[src/rtl/regfile_pkg.sv]
// Shared register-file constants and typedefs.
// Used by the write-back controller and by anything that talks to the 32x32 integer file.
package regfile_pkg;

  localparam int XLEN       = 32;
  localparam int REG_ADDR_W = 5;
  localparam int NUM_REGS   = 32;

  typedef logic [REG_ADDR_W-1:0] reg_addr_t;
  typedef logic [XLEN-1:0]       xlen_t;

  // Number of bits needed to index n items (at least one bit).
  function automatic int idx_width(input int n);
    return (n > 1) ? $clog2(n) : 1;
  endfunction

endpackage

[src/rtl/rr_arbiter.sv]
// Round-robin arbiter with a one-hot combinational grant.
// The search starts at rr_ptr; rr_ptr moves past the winner when advance_in is set.
module rr_arbiter
  import regfile_pkg::*;
#(
  parameter int N = 3
) (
  input  logic         clk_in,
  input  logic         rst_n_in,
  input  logic [N-1:0] req_in,
  input  logic         advance_in,
  output logic [N-1:0] grant_out
);

  localparam int PTR_W = idx_width(N);

  logic [PTR_W-1:0] rr_ptr_q;
  logic [PTR_W-1:0] rr_ptr_d;
  logic [PTR_W-1:0] gnt_idx_s;
  logic             gnt_found_s;
  logic [PTR_W:0]   idx_s;

  // Pick the first requester at or after rr_ptr, wrapping modulo N.
  always_comb begin
    grant_out   = '0;
    gnt_idx_s   = '0;
    gnt_found_s = 1'b0;
    idx_s       = '0;
    for (int k = 0; k < N; k++) begin
      idx_s = {1'b0, rr_ptr_q} + (PTR_W+1)'(k);
      if (idx_s >= (PTR_W+1)'(N)) begin
        idx_s = idx_s - (PTR_W+1)'(N);
      end else begin
        idx_s = idx_s;
      end
      if (!gnt_found_s && req_in[idx_s[PTR_W-1:0]]) begin
        grant_out[idx_s[PTR_W-1:0]] = 1'b1;
        gnt_idx_s                   = idx_s[PTR_W-1:0];
        gnt_found_s                 = 1'b1;
      end else begin
        gnt_found_s = gnt_found_s;
      end
    end
  end

  // Pointer moves to the requester after the winner.
  always_comb begin
    if (advance_in && gnt_found_s) begin
      if (gnt_idx_s == PTR_W'(N-1)) begin
        rr_ptr_d = '0;
      end else begin
        rr_ptr_d = gnt_idx_s + PTR_W'(1);
      end
    end else begin
      rr_ptr_d = rr_ptr_q;
    end
  end

  // Round-robin pointer register.
  always_ff @(posedge clk_in or negedge rst_n_in) begin
    if (!rst_n_in) begin
      rr_ptr_q <= '0;
    end else begin
      rr_ptr_q <= rr_ptr_d;
    end
  end

endmodule

[src/rtl/regfile_wb_arbiter.sv]
// Register-file write-back controller: round-robin write-port sharing, registered
// write port and, when RF_SCOREBOARD_EN is defined, a per-register pending-write scoreboard.
module regfile_wb_arbiter
  import regfile_pkg::*;
#(
  parameter int NUM_SRC = 3,
  parameter int DATA_W  = XLEN,
  parameter int ADDR_W  = REG_ADDR_W
) (
  input  logic                      clk_in,
  input  logic                      rst_n_in,
  input  logic [NUM_SRC-1:0]        src_valid_in,
  output logic [NUM_SRC-1:0]        src_ready_out,
  input  logic [NUM_SRC*ADDR_W-1:0] src_addr_in,
  input  logic [NUM_SRC*DATA_W-1:0] src_data_in,
  input  logic                      issue_valid_in,
  input  logic [ADDR_W-1:0]         issue_addr_in,
  output logic                      wr_en_out,
  output logic [ADDR_W-1:0]         rd_addr_out,
  output logic [DATA_W-1:0]         rd_out,
  output logic [2**ADDR_W-1:0]      busy_out
);

  localparam int NUM_R = 2**ADDR_W;

  logic [NUM_SRC-1:0] req_s;
  logic [NUM_SRC-1:0] grant_s;
  logic               grant_any_s;
  logic [ADDR_W-1:0]  sel_addr_s;
  logic [DATA_W-1:0]  sel_data_s;

  logic               wr_en_d;
  logic               wr_en_q;
  logic [ADDR_W-1:0]  rd_addr_d;
  logic [ADDR_W-1:0]  rd_addr_q;
  logic [DATA_W-1:0]  rd_data_d;
  logic [DATA_W-1:0]  rd_data_q;

  // No grant may be issued while reset is asserted.
  assign req_s = src_valid_in & {NUM_SRC{rst_n_in}};

  rr_arbiter #(
    .N (NUM_SRC)
  ) u_arb (
    .clk_in     (clk_in),
    .rst_n_in   (rst_n_in),
    .req_in     (req_s),
    .advance_in (grant_any_s),
    .grant_out  (grant_s)
  );

  assign grant_any_s   = |grant_s;
  assign src_ready_out = grant_s;

  // AND-OR mux of the granted requester; the grant is one-hot or zero.
  always_comb begin
    sel_addr_s = '0;
    sel_data_s = '0;
    for (int i = 0; i < NUM_SRC; i++) begin
      sel_addr_s = sel_addr_s | (src_addr_in[i*ADDR_W +: ADDR_W] & {ADDR_W{grant_s[i]}});
      sel_data_s = sel_data_s | (src_data_in[i*DATA_W +: DATA_W] & {DATA_W{grant_s[i]}});
    end
  end

  // Writes to x0 are accepted but dropped; idle port is forced to address 0 / data 0.
  always_comb begin
    wr_en_d = grant_any_s && (sel_addr_s != '0);
    if (wr_en_d) begin
      rd_addr_d = sel_addr_s;
      rd_data_d = sel_data_s;
    end else begin
      rd_addr_d = '0;
      rd_data_d = '0;
    end
  end

  // Registered write port.
  always_ff @(posedge clk_in or negedge rst_n_in) begin
    if (!rst_n_in) begin
      wr_en_q   <= 1'b0;
      rd_addr_q <= '0;
      rd_data_q <= '0;
    end else begin
      wr_en_q   <= wr_en_d;
      rd_addr_q <= rd_addr_d;
      rd_data_q <= rd_data_d;
    end
  end

  assign wr_en_out   = wr_en_q;
  assign rd_addr_out = rd_addr_q;
  assign rd_out      = rd_data_q;

`ifdef RF_SCOREBOARD_EN
  logic [NUM_R-1:0] busy_d;
  logic [NUM_R-1:0] busy_q;

  // Clear on write, then set on issue so a newer producer wins.
  always_comb begin
    busy_d = busy_q;
    if (wr_en_d) begin
      busy_d[rd_addr_d] = 1'b0;
    end else begin
      busy_d = busy_d;
    end
    if (issue_valid_in && (issue_addr_in != '0)) begin
      busy_d[issue_addr_in] = 1'b1;
    end else begin
      busy_d = busy_d;
    end
    busy_d[0] = 1'b0;
  end

  // Pending-write scoreboard.
  always_ff @(posedge clk_in or negedge rst_n_in) begin
    if (!rst_n_in) begin
      busy_q <= '0;
    end else begin
      busy_q <= busy_d;
    end
  end

  assign busy_out = busy_q;
`else
  logic unused_issue_s;
  assign unused_issue_s = ^{issue_valid_in, issue_addr_in};
  assign busy_out       = '0;
`endif

endmodule

[config.mk]
export PLATFORM = ihp-sg13g2
export DESIGN_NAME = regfile_wb_arbiter
export DESIGN_NICKNAME = d
export VERILOG_FILES = /design/src/rtl/regfile_pkg.sv /design/src/rtl/rr_arbiter.sv /design/src/rtl/regfile_wb_arbiter.sv
export SDC_FILE = /design/constraint.sdc
export NUM_CORES = 1
export LEC_CHECK = 0
export BUFFER_PORTS_ARGS = -buffer_cell sg13g2_buf_1
export CORE_MARGIN = 25
export CORE_UTILIZATION = 41
export CTS_CLUSTER_DIAMETER = 40
export CTS_CLUSTER_SIZE = 7
export DETAILED_ROUTE_END_ITERATION = 6
export PLACE_DENSITY_LB_ADDON = 0.08
export SYNTH_ARGS = -nofsm -noshare
export SYNTH_HDL_FRONTEND = slang
export SYNTH_SLANG_ARGS = --single-unit
[constraint.sdc]
create_clock -name clk_in -period 1.8 [get_ports clk_in]
set_input_delay 0.09 -clock clk_in [delete_from_list [all_inputs] [get_ports clk_in]]
set_output_delay 0.09 -clock clk_in [all_outputs]
set_load 0.01 [all_outputs]
==> metrics, run 1 <==
final hold violation count=0; worst hold start=src_data_in[43]; starting density of the core=43.5%; Die Span X=146 µm; CP Capture Type=flop; most common cell after layout, fill and taps aside=buf_1; VDD IR max=4.32 mV; unrepaired setup endpoints after global routing=false; Worst setup startpoint=u_arb.rr_ptr_q[0]; row cnt=24; fillcell total=511; Clock Latency Late Sink=0.22 ns; Tapcell Cnt=0; Core Area=8620 µm²; Worst-path clk slew=0.04 ns; Fin Setup TNS=0 ns; GP Congestion=0.614; antenna violations before repair=0; min setup slack post-route=0.208 ns; final instance area=5080 µm²; min Tclk post-route=1.59 ns; Post-DP Area=4940 µm²; synth-to-layout area growth=35.4%; critical path arrival=1.69 ns; Design Power=2.25 mW; max-fanout violation count=0; Port Buffers=156; CTS tree=built; Distinct cells, synth=24; HP Class=in2reg; critical path class=reg2reg; Die ar.=21200 µm²; CTS sink cnt=40; ANT cells=0; DR vias=2166; CP startpoint kind=flop; status=completed; origin of the critical flop-to-flop path=u_arb.rr_ptr_q[0]; nets@finish=543; synthesized area=3750 µm²; TritonCTS Buffers=9; first-pass GRT wire length=17700 µm; remaining antenna violation count=0; most frequent cells in the layout=buf_1 (175), dfrbpq_1 (40), nand2_1 (39), a22oi_1 (36), a21oi_1 (33); syn_area_per_cell=15.6 µm²; number of gates resized after CTS=0; CP Max Fanout=8; Tightest Pin Transition=0.471 ns; worst slew margin relative to its limit=81.2%; Max Slew Vio Count=0; Cells after Synth=241; H-tree Lvls=3; routed vias/inst=5.17; first-pass iteration count of the detailed router=4; fin cells=419; Leak=234 nW; Tcrit/Tclk final=88.4%; #FFs+latches synth=40; GRT Residual Overflow=0; Total GRT Usage=7.82%; Worst Path Required=1.90 ns; register area share after synthesis=52.2%; Placed Instances=409; hold slack=0.0315 ns; WL per Instance=30.1 µm; boundary pin count=195; Final Util=58.9%; Synth Flop Type=dfrbpq_1; die height=146 µm; clk root buf=buf_4; Max-Cap Viols=0; DRC violations left=0; pre-CTS WS=0.158 ns; number of global-route vias before repair=2236; share of cells above drive strength 1=4.53%; final wirelength=12600 µm; largest net degree at the start of global routing=9; PwrDens=443 nW/µm²; Final Setup Violations=0; clock buffer depth=2; Fmax achieved=628 MHz; Post-DP HPWL=11000 µm; drt initial violations=107; YS warnings=1; Fin Clk Skew=0.00125 ns
[report_power, final]
part | internal [mW] | switching (mW) | total (mW)
logic | 0.184 | 0.279 | 0.463
clock network | 0.183 | 0.188 | 0.371
registers | 1.39 | 0.0278 | 1.42
total | 1.75 | 0.494 | 2.25
[cells by family after synthesis]
logic type / after synthesis / share of synthesized area, %
flops: 40 / 52.2
compound gates: 74 / 20.0
other cells: 1 / 0.193
simple gates: 69 / 15.7
buf+inv: 57 / 11.9
[layer usage]
metal / part of all wire [%] / GRT usage, % / wire length, µm
Metal4: 1.2 / 0 / 155
Metal2: 53 / 19.4 / 6710
Metal3: 46 / 12.6 / 5760
Metal5: 0 / 0 / 0
[registers in the layout, summed over array words and instances (netlist names)]
signal,count
u_arb.rr_ptr_q,2
rd_out,32
wr_en_out,1
rd_addr_out,5
[path summary, 6_finish.rpt]
| path | cells after the start | endpoint | slack, ns |
|---|---|---|---|
| max in group asynchronous | 5 | rd_out[8] | 0.76 |
| hold / removal | 3 | rd_out[11] | 0.03 |
| hold reg to reg | 2 | u_arb.rr_ptr_q[0] | 0.38 |
| min in group asynchronous | 2 | u_arb.rr_ptr_q[1] | 0.30 |
| setup reg to reg | 7 | rd_out[30] | 0.21 |
| setup / recovery | 7 | rd_out[30] | 0.21 |
[cells in the mapped netlist (2+ instances only)]
library cell  number  area share, %
dfrbpq_1          40             52
a21oi_1           33            8.0
a22oi_1           36             10
nand3_1            2           0.48
buf_8              3            1.9
nor2_1             3           0.58
buf_1             42            8.1
and2_1             4           0.97
nor3_1             4           0.97
and3_1             2           0.68
nand2_1           39            7.5
o21ai_1            2           0.48
nand3b_1           3            1.0
or3_1              2           0.68
or2_1              2           0.48
a221oi_1           2           0.77
nor2b_1            5            1.2
inv_1             11            1.6
[repair_timing]
action                     4_1_cts  5_1_grt
setup buffers                    0        1
setup endpoints to repair        0        5
hold buffers                     0        0
[worst max-delay path: stages (launching register included)]
cell and delay [ns]:
dfrbpq_1 0.25, nor2b_1 0.15, a221oi_1 0.22, a22oi_1 0.17, nand4_1 0.17, nor4_2 0.25, buf_2 0.20, a21oi_1 0.05
[final cells by class]
type	instances	area (µm²)	share of cell area [%]
flip-flops and latches	40	1960	38.6
inverters	11	59.9	1.18
multi-input cells	143	1340	26.4
tie cells	32	232	4.57
clock buffers	9	131	2.57
repair buffers	184	1360	26.7
Power figures use the tool's default switching activity.
==> inputs of run 2 (changes only) <==
--- a/config.mk
+++ b/config.mk
@@ -5,9 +5,10 @@
 export SDC_FILE = /design/constraint.sdc
 export NUM_CORES = 1
 export LEC_CHECK = 0
+export ABC_AREA = 1
 export BUFFER_PORTS_ARGS = -buffer_cell sg13g2_buf_1
 export CORE_MARGIN = 25
-export CORE_UTILIZATION = 41
+export CORE_UTILIZATION = 44
 export CTS_CLUSTER_DIAMETER = 40
 export CTS_CLUSTER_SIZE = 7
 export DETAILED_ROUTE_END_ITERATION = 6
==> metrics, run 2 <==
die height=151 µm; TritonCTS Buffers=9; Tightest Pin Transition=0.225 ns; Die ar.=22900 µm²; critical path, cell by cell=xnor2_1 -> nand2_1 -> nand2_1 -> nor3_1 -> nor2b_2 -> nand2_2 -> buf_1 -> nand2_2 -> nand3_1 -> nor2_1 -> nor2b_2 -> buf_8 -> buf_4 -> nor2b_2; Worst Path Required=1.91 ns; Max Slew Vio Count=0; max reg flops=32; status=completed; largest net degree at the start of global routing=9; critical path's most frequent cell=nor2b_2; clk root buf=buf_4; final hold violation count=0; synthesized area=4520 µm²; Fin Clk Skew=0.00491 ns; Port Buffers=156; origin of the critical flop-to-flop path=u_arb.rr_ptr_q[0]; Die Span X=151 µm; CTS tree=built; HP Class=in2reg; H-tree Lvls=3; GRT Residual Overflow=0; most frequent cells in the layout=buf_1 (176), nand2_1 (125), nand3_1 (38), dfrbpq_1 (38), nor2b_2 (35); GP Congestion=0.582; VDD IR max=13.4 mV; final wirelength=12900 µm; routed vias/inst=4.57; Worst setup startpoint=u_arb.rr_ptr_q[0]; DRC violations left=0; Leak=283 nW; nets@finish=632; clock buffer depth=2; ANT cells=0; worst hold start=src_addr_in[8]; Tapcell Cnt=0; critical path arrival=1.76 ns; Fin Setup TNS=0 ns; CP Max Fanout=8; share of the synthesized area in the top cell type=43.4%; first-pass GRT wire length=18400 µm; Distinct cells, synth=23; Synth top cells by count=nand2_1 (125), buf_1 (41), dfrbpq_1 (40); largest area contributor in the netlist=dfrbpq_1; worst slew margin relative to its limit=91.0%; row cnt=26; min Tclk post-route=1.65 ns; share of cells above drive strength 1=13.4%; Cells after Synth=330; remaining antenna violation count=0; boundary pin count=195; Design Power=4.76 mW; syn_area_per_cell=13.7 µm²; Max-Cap Viols=0; Tcrit/Tclk final=91.7%; hold_buf cts=0; critical path class=reg2reg; CTS sink cnt=40; slowest stage cell, crit path=dfrbpq_2; antenna violations before repair=0; Fmax achieved=606 MHz; DR vias=2320; first-pass iteration count of the detailed router=4; CP startpoint kind=flop; PwrDens=821 nW/µm²; drt initial violations=112; count leader, synth=nand2_1; max-fanout violation count=0; WL per Instance=25.4 µm; Clock Latency Late Sink=0.22 ns; most common cell after layout, fill and taps aside=buf_1; register area share after synthesis=43.4%; Final Setup Violations=0; Core Area=9910 µm²; YS warnings=1; Total GRT Usage=7.33%; max incr delay on CP=0.22 ns; starting density of the core=45.6%; number of global-route vias before repair=2385; Post-DP HPWL=11300 µm; Synth Flop Type=dfrbpq_1; main area contributors after synthesis=dfrbpq_1 (43%), nand2_1 (20%), nor2b_2 (9.0%), nand3_1 (7.6%), buf_1 (6.6%); Worst-path clk slew=0.04 ns; CP Capture Type=flop; synth-to-layout area growth=28.3%; #FFs+latches synth=40; unrepaired setup endpoints after global routing=false
-- run 2: logic make-up after synthesis --
| family | Yosys count | synth area share, % |
|---|---|---|
| other | 1 | 0.161 |
| buffers and inverters | 61 | 12.8 |
| DFF | 40 | 43.4 |
| AOI/OAI and AO/OA | 2 | 0.441 |
| and+or+nand+nor | 225 | 42.9 |
| xor gates and xnor gates | 1 | 0.321 |
-- run 2: final timing paths --
path	endpoint	slack, ns	depth (start not counted)
setup / recovery	rd_out[18]	0.15	14
hold / removal	rd_addr_out[3]	0.09	3
setup reg to reg	rd_out[18]	0.15	14
hold reg to reg	u_arb.rr_ptr_q[0]	0.35	2
max in group asynchronous	rd_out[13]	0.98	4
min in group asynchronous	rd_addr_out[0]	0.12	1
-- run 2: repair_timing --
item | 4_1_cts | 5_1_grt
setup buffers | 0 | 2
resized for setup | 0 | 10
setup endpoints to repair | 0 | 28
-- run 2: stage by stage --
step / area [µm²] / worst slack [ns] / cells / util (%) / hold WS [ns]
final: 5790 / 0.149 / 508 / 58.5 / 0.0917
after floorplan: 4740 / 0.386 / 361 / - / 0.187
after global routing: 5790 / 0.00608 / 508 / 58.5 / 0.0792
after detailed placement: 5620 / 0.0851 / 497 / 56.8 / 0.315
after CTS: 5760 / 0.0509 / 506 / 58.1 / 0.0826
after global placement: 5620 / 0.118 / 497 / 56.8 / 0.310
-- run 2: critical path: cells and delay by family (launching register included) --
kind | cells | cell delay [ns]
flops | 1 | 0.22
xor+xnor | 1 | 0.18
simple gates | 10 | 0.77
buf+inv | 3 | 0.35
-- run 2: final cells by class --
type                            instances  area, µm²
Fill cell                             583       4110
Multi-Input combinational cell        228       1980
Sequential cell                        40       1960
Timing Repair Buffer                  186       1410
Tie cell                               32        232
Clock buffer                            9        131
Inverter                               13       76.2
-- run 2: report_power, final --
part / internal (mW) / switching, mW
logic: 1.19 / 1.35
clock network: 0.183 / 0.191
registers: 1.78 / 0.0553
total: 3.16 / 1.60
-- run 2: routing by layer --
layer / vias up / wire length (µm) / GRT usage [%]
Metal2: 956 / 6910 / 17.8
Metal3: 23 / 5930 / 12.1
Metal1: 1341 / - / -
Metal4: 0 / 83 / 0
Metal5: - / 0 / 0
==> inputs of run 3 (changes only) <==
==> constraint.sdc (replaced) <==
create_clock -name clk_in -period 1.69 [get_ports clk_in]
set_input_delay 0.0845 -clock clk_in [delete_from_list [all_inputs] [get_ports clk_in]]
set_output_delay 0.0845 -clock clk_in [all_outputs]
set_load 0.01 [all_outputs]
==> metrics, run 3 (synthesis gave the netlist of run 2 again) <==
Worst-path clk slew=0.04 ns; worst slew margin relative to its limit=91.1%; final instance area=5940 µm²; clock share of power=7.4%; min setup slack post-route=0.109 ns; Fmax achieved=632 MHz; die height=151 µm; critical path, cell by cell=inv_2 -> nor2_2 -> nand2_2 -> inv_1 -> nor2_1 -> nand2_1 -> nor3_1 -> nor2b_2 -> nand2_2 -> buf_1 -> nand2_2 -> nand3_1 -> nor2_1 -> nor2b_2 -> buf_8 -> buf_1 -> nor2b_2; Worst Path Required=1.80 ns; CP Capture Type=flop; status=completed; WL per Instance=25.3 µm; synth-to-layout area growth=31.6%; final wirelength=13100 µm; VDD IR max=12.7 mV; Die Span X=151 µm; ANT cells=0; flop-to-flop setup slack=0.11 ns; DRC violations left=0; Final Setup Violations=0; TritonCTS Buffers=9; Max-Cap Viols=0; top cell family by delay on the critical path=simple AND/OR/NAND/NOR gates; Total GRT Usage=7.51%; Post-DP Area=5650 µm²; max reg flops=32; hold slack=0.101 ns; min Tclk post-route=1.58 ns; boundary pin count=195; nets@finish=643; remaining antenna violation count=0; CP Max Fanout=8; clock buffer depth=2; Post-DP HPWL=11400 µm; NetSw=1.76 mW; max incr delay on CP=0.21 ns; Fin Clk Skew=0.00553 ns; CTS sink cnt=40; row cnt=26; largest net degree at the start of global routing=9; origin of the critical flop-to-flop path=u_arb.rr_ptr_q[1]; GP Congestion=0.581; drt initial violations=95; CTS tree=built; Leak=273 nW; Clock Latency Late Sink=0.22 ns; Reg2Reg Depth=17; final hold violation count=0; H-tree Lvls=3; most frequent cells in the layout=buf_1 (179), nand2_1 (123), nand3_1 (38), dfrbpq_1 (38), nor2b_2 (34); clk root buf=buf_4; critical path class=reg2reg; max-fanout violation count=0; GRT Residual Overflow=0; hold_buf cts=0; reg2reg end=rd_out[6]; critical path arrival=1.69 ns; Switching Share=33.0%; antenna violations before repair=0; slowest stage cell, crit path=dfrbpq_2; Port Buffers=156; Comb pwr share=56.0%; most common cell after layout, fill and taps aside=buf_1; pre-CTS WS=0.0275 ns; first-pass iteration count of the detailed router=4; Tapcell Cnt=0; Tightest Pin Transition=0.224 ns; internal cell power=3.58 mW; first-pass GRT wire length=18700 µm; worst path bufs/invs=5; Core Area=9910 µm²; PwrDens=899 nW/µm²; DR vias=2418; number of global-route vias before repair=2507; Die ar.=22900 µm²; HP Class=in2async; routed vias/inst=4.66; Seq pwr share=36.7%; Max Slew Vio Count=0; Tcrit/Tclk final=93.6%; Design Power=5.34 mW; starting density of the core=45.6%; Fin Setup TNS=0 ns; share of cells above drive strength 1=15.0%; CP startpoint kind=flop
==> run 3: changes by cell type in the layout (fill, tap and decap cells not counted) <==
cell     before  now
buf_2         6   12
buf_8         2    6
buf_1       176  179
buf_4        11    9
nand2_1     125  123
nand2_2       6    8
nor2_1        8    7
nor2_2        2    3
nor2b_1       3    4
nor2b_2      35   34
==> run 3: metrics by stage <==
step	utilization [%]	std cells
4_1_cts	58.4	506
6_report	60.0	519
3_5_place_dp	57.0	497
2_1_floorplan	-	361
3_3_place_gp	57.0	497
5_1_grt	60.0	519
==> run 3: worst max-delay path by stage <==
stage,startpoint,end,depth (start not counted)
after floorplan,u_arb.rr_ptr_q[0],rd_out[10],14
after global placement,u_arb.rr_ptr_q[0],rd_out[31],14
after detailed placement,u_arb.rr_ptr_q[0],rd_out[31],14
after CTS,u_arb.rr_ptr_q[0],rd_out[25],14
after global routing,u_arb.rr_ptr_q[1],rd_out[7],17
final,u_arb.rr_ptr_q[1],rd_out[6],17
==> run 3: per-layer routing <==
layer / wire, µm / global-route usage, %
Metal2: 6880 / 18.1
Metal4: 185 / 0.155
Metal3: 6050 / 12.4
Metal5: 0 / 0
==> run 3: area by class of cell <==
| class | instances | area, µm² |
|---|---|---|
| fillers | 593 | 3960 |
| multi-input cells | 228 | 1990 |
| flip-flops and latches | 40 | 1960 |
| repair buffers | 197 | 1550 |
| tie cells | 32 | 232 |
| clock buffers | 9 | 131 |
| inverters | 13 | 76.2 |
==> run 3: timing repair <==
action	4_1_cts	5_1_grt
hold endpoints to repair	0	0
pin swaps	0	7
gates cloned	0	0
gates resized for setup	3	18
setup buffers	0	13
endpoints found under the setup margin	3	36
==> run 3: power by group through the flow <==
stage	logic (mW)	registers, mW	clock network [mW]
4_1_cts	2.78	1.95	0.408
6_report	2.99	1.96	0.394
3_5_place_dp	2.77	1.97	0
5_1_grt	3.33	1.98	0.443
3_3_place_gp	2.72	1.96	0
2_1_floorplan	2.14	2.04	0
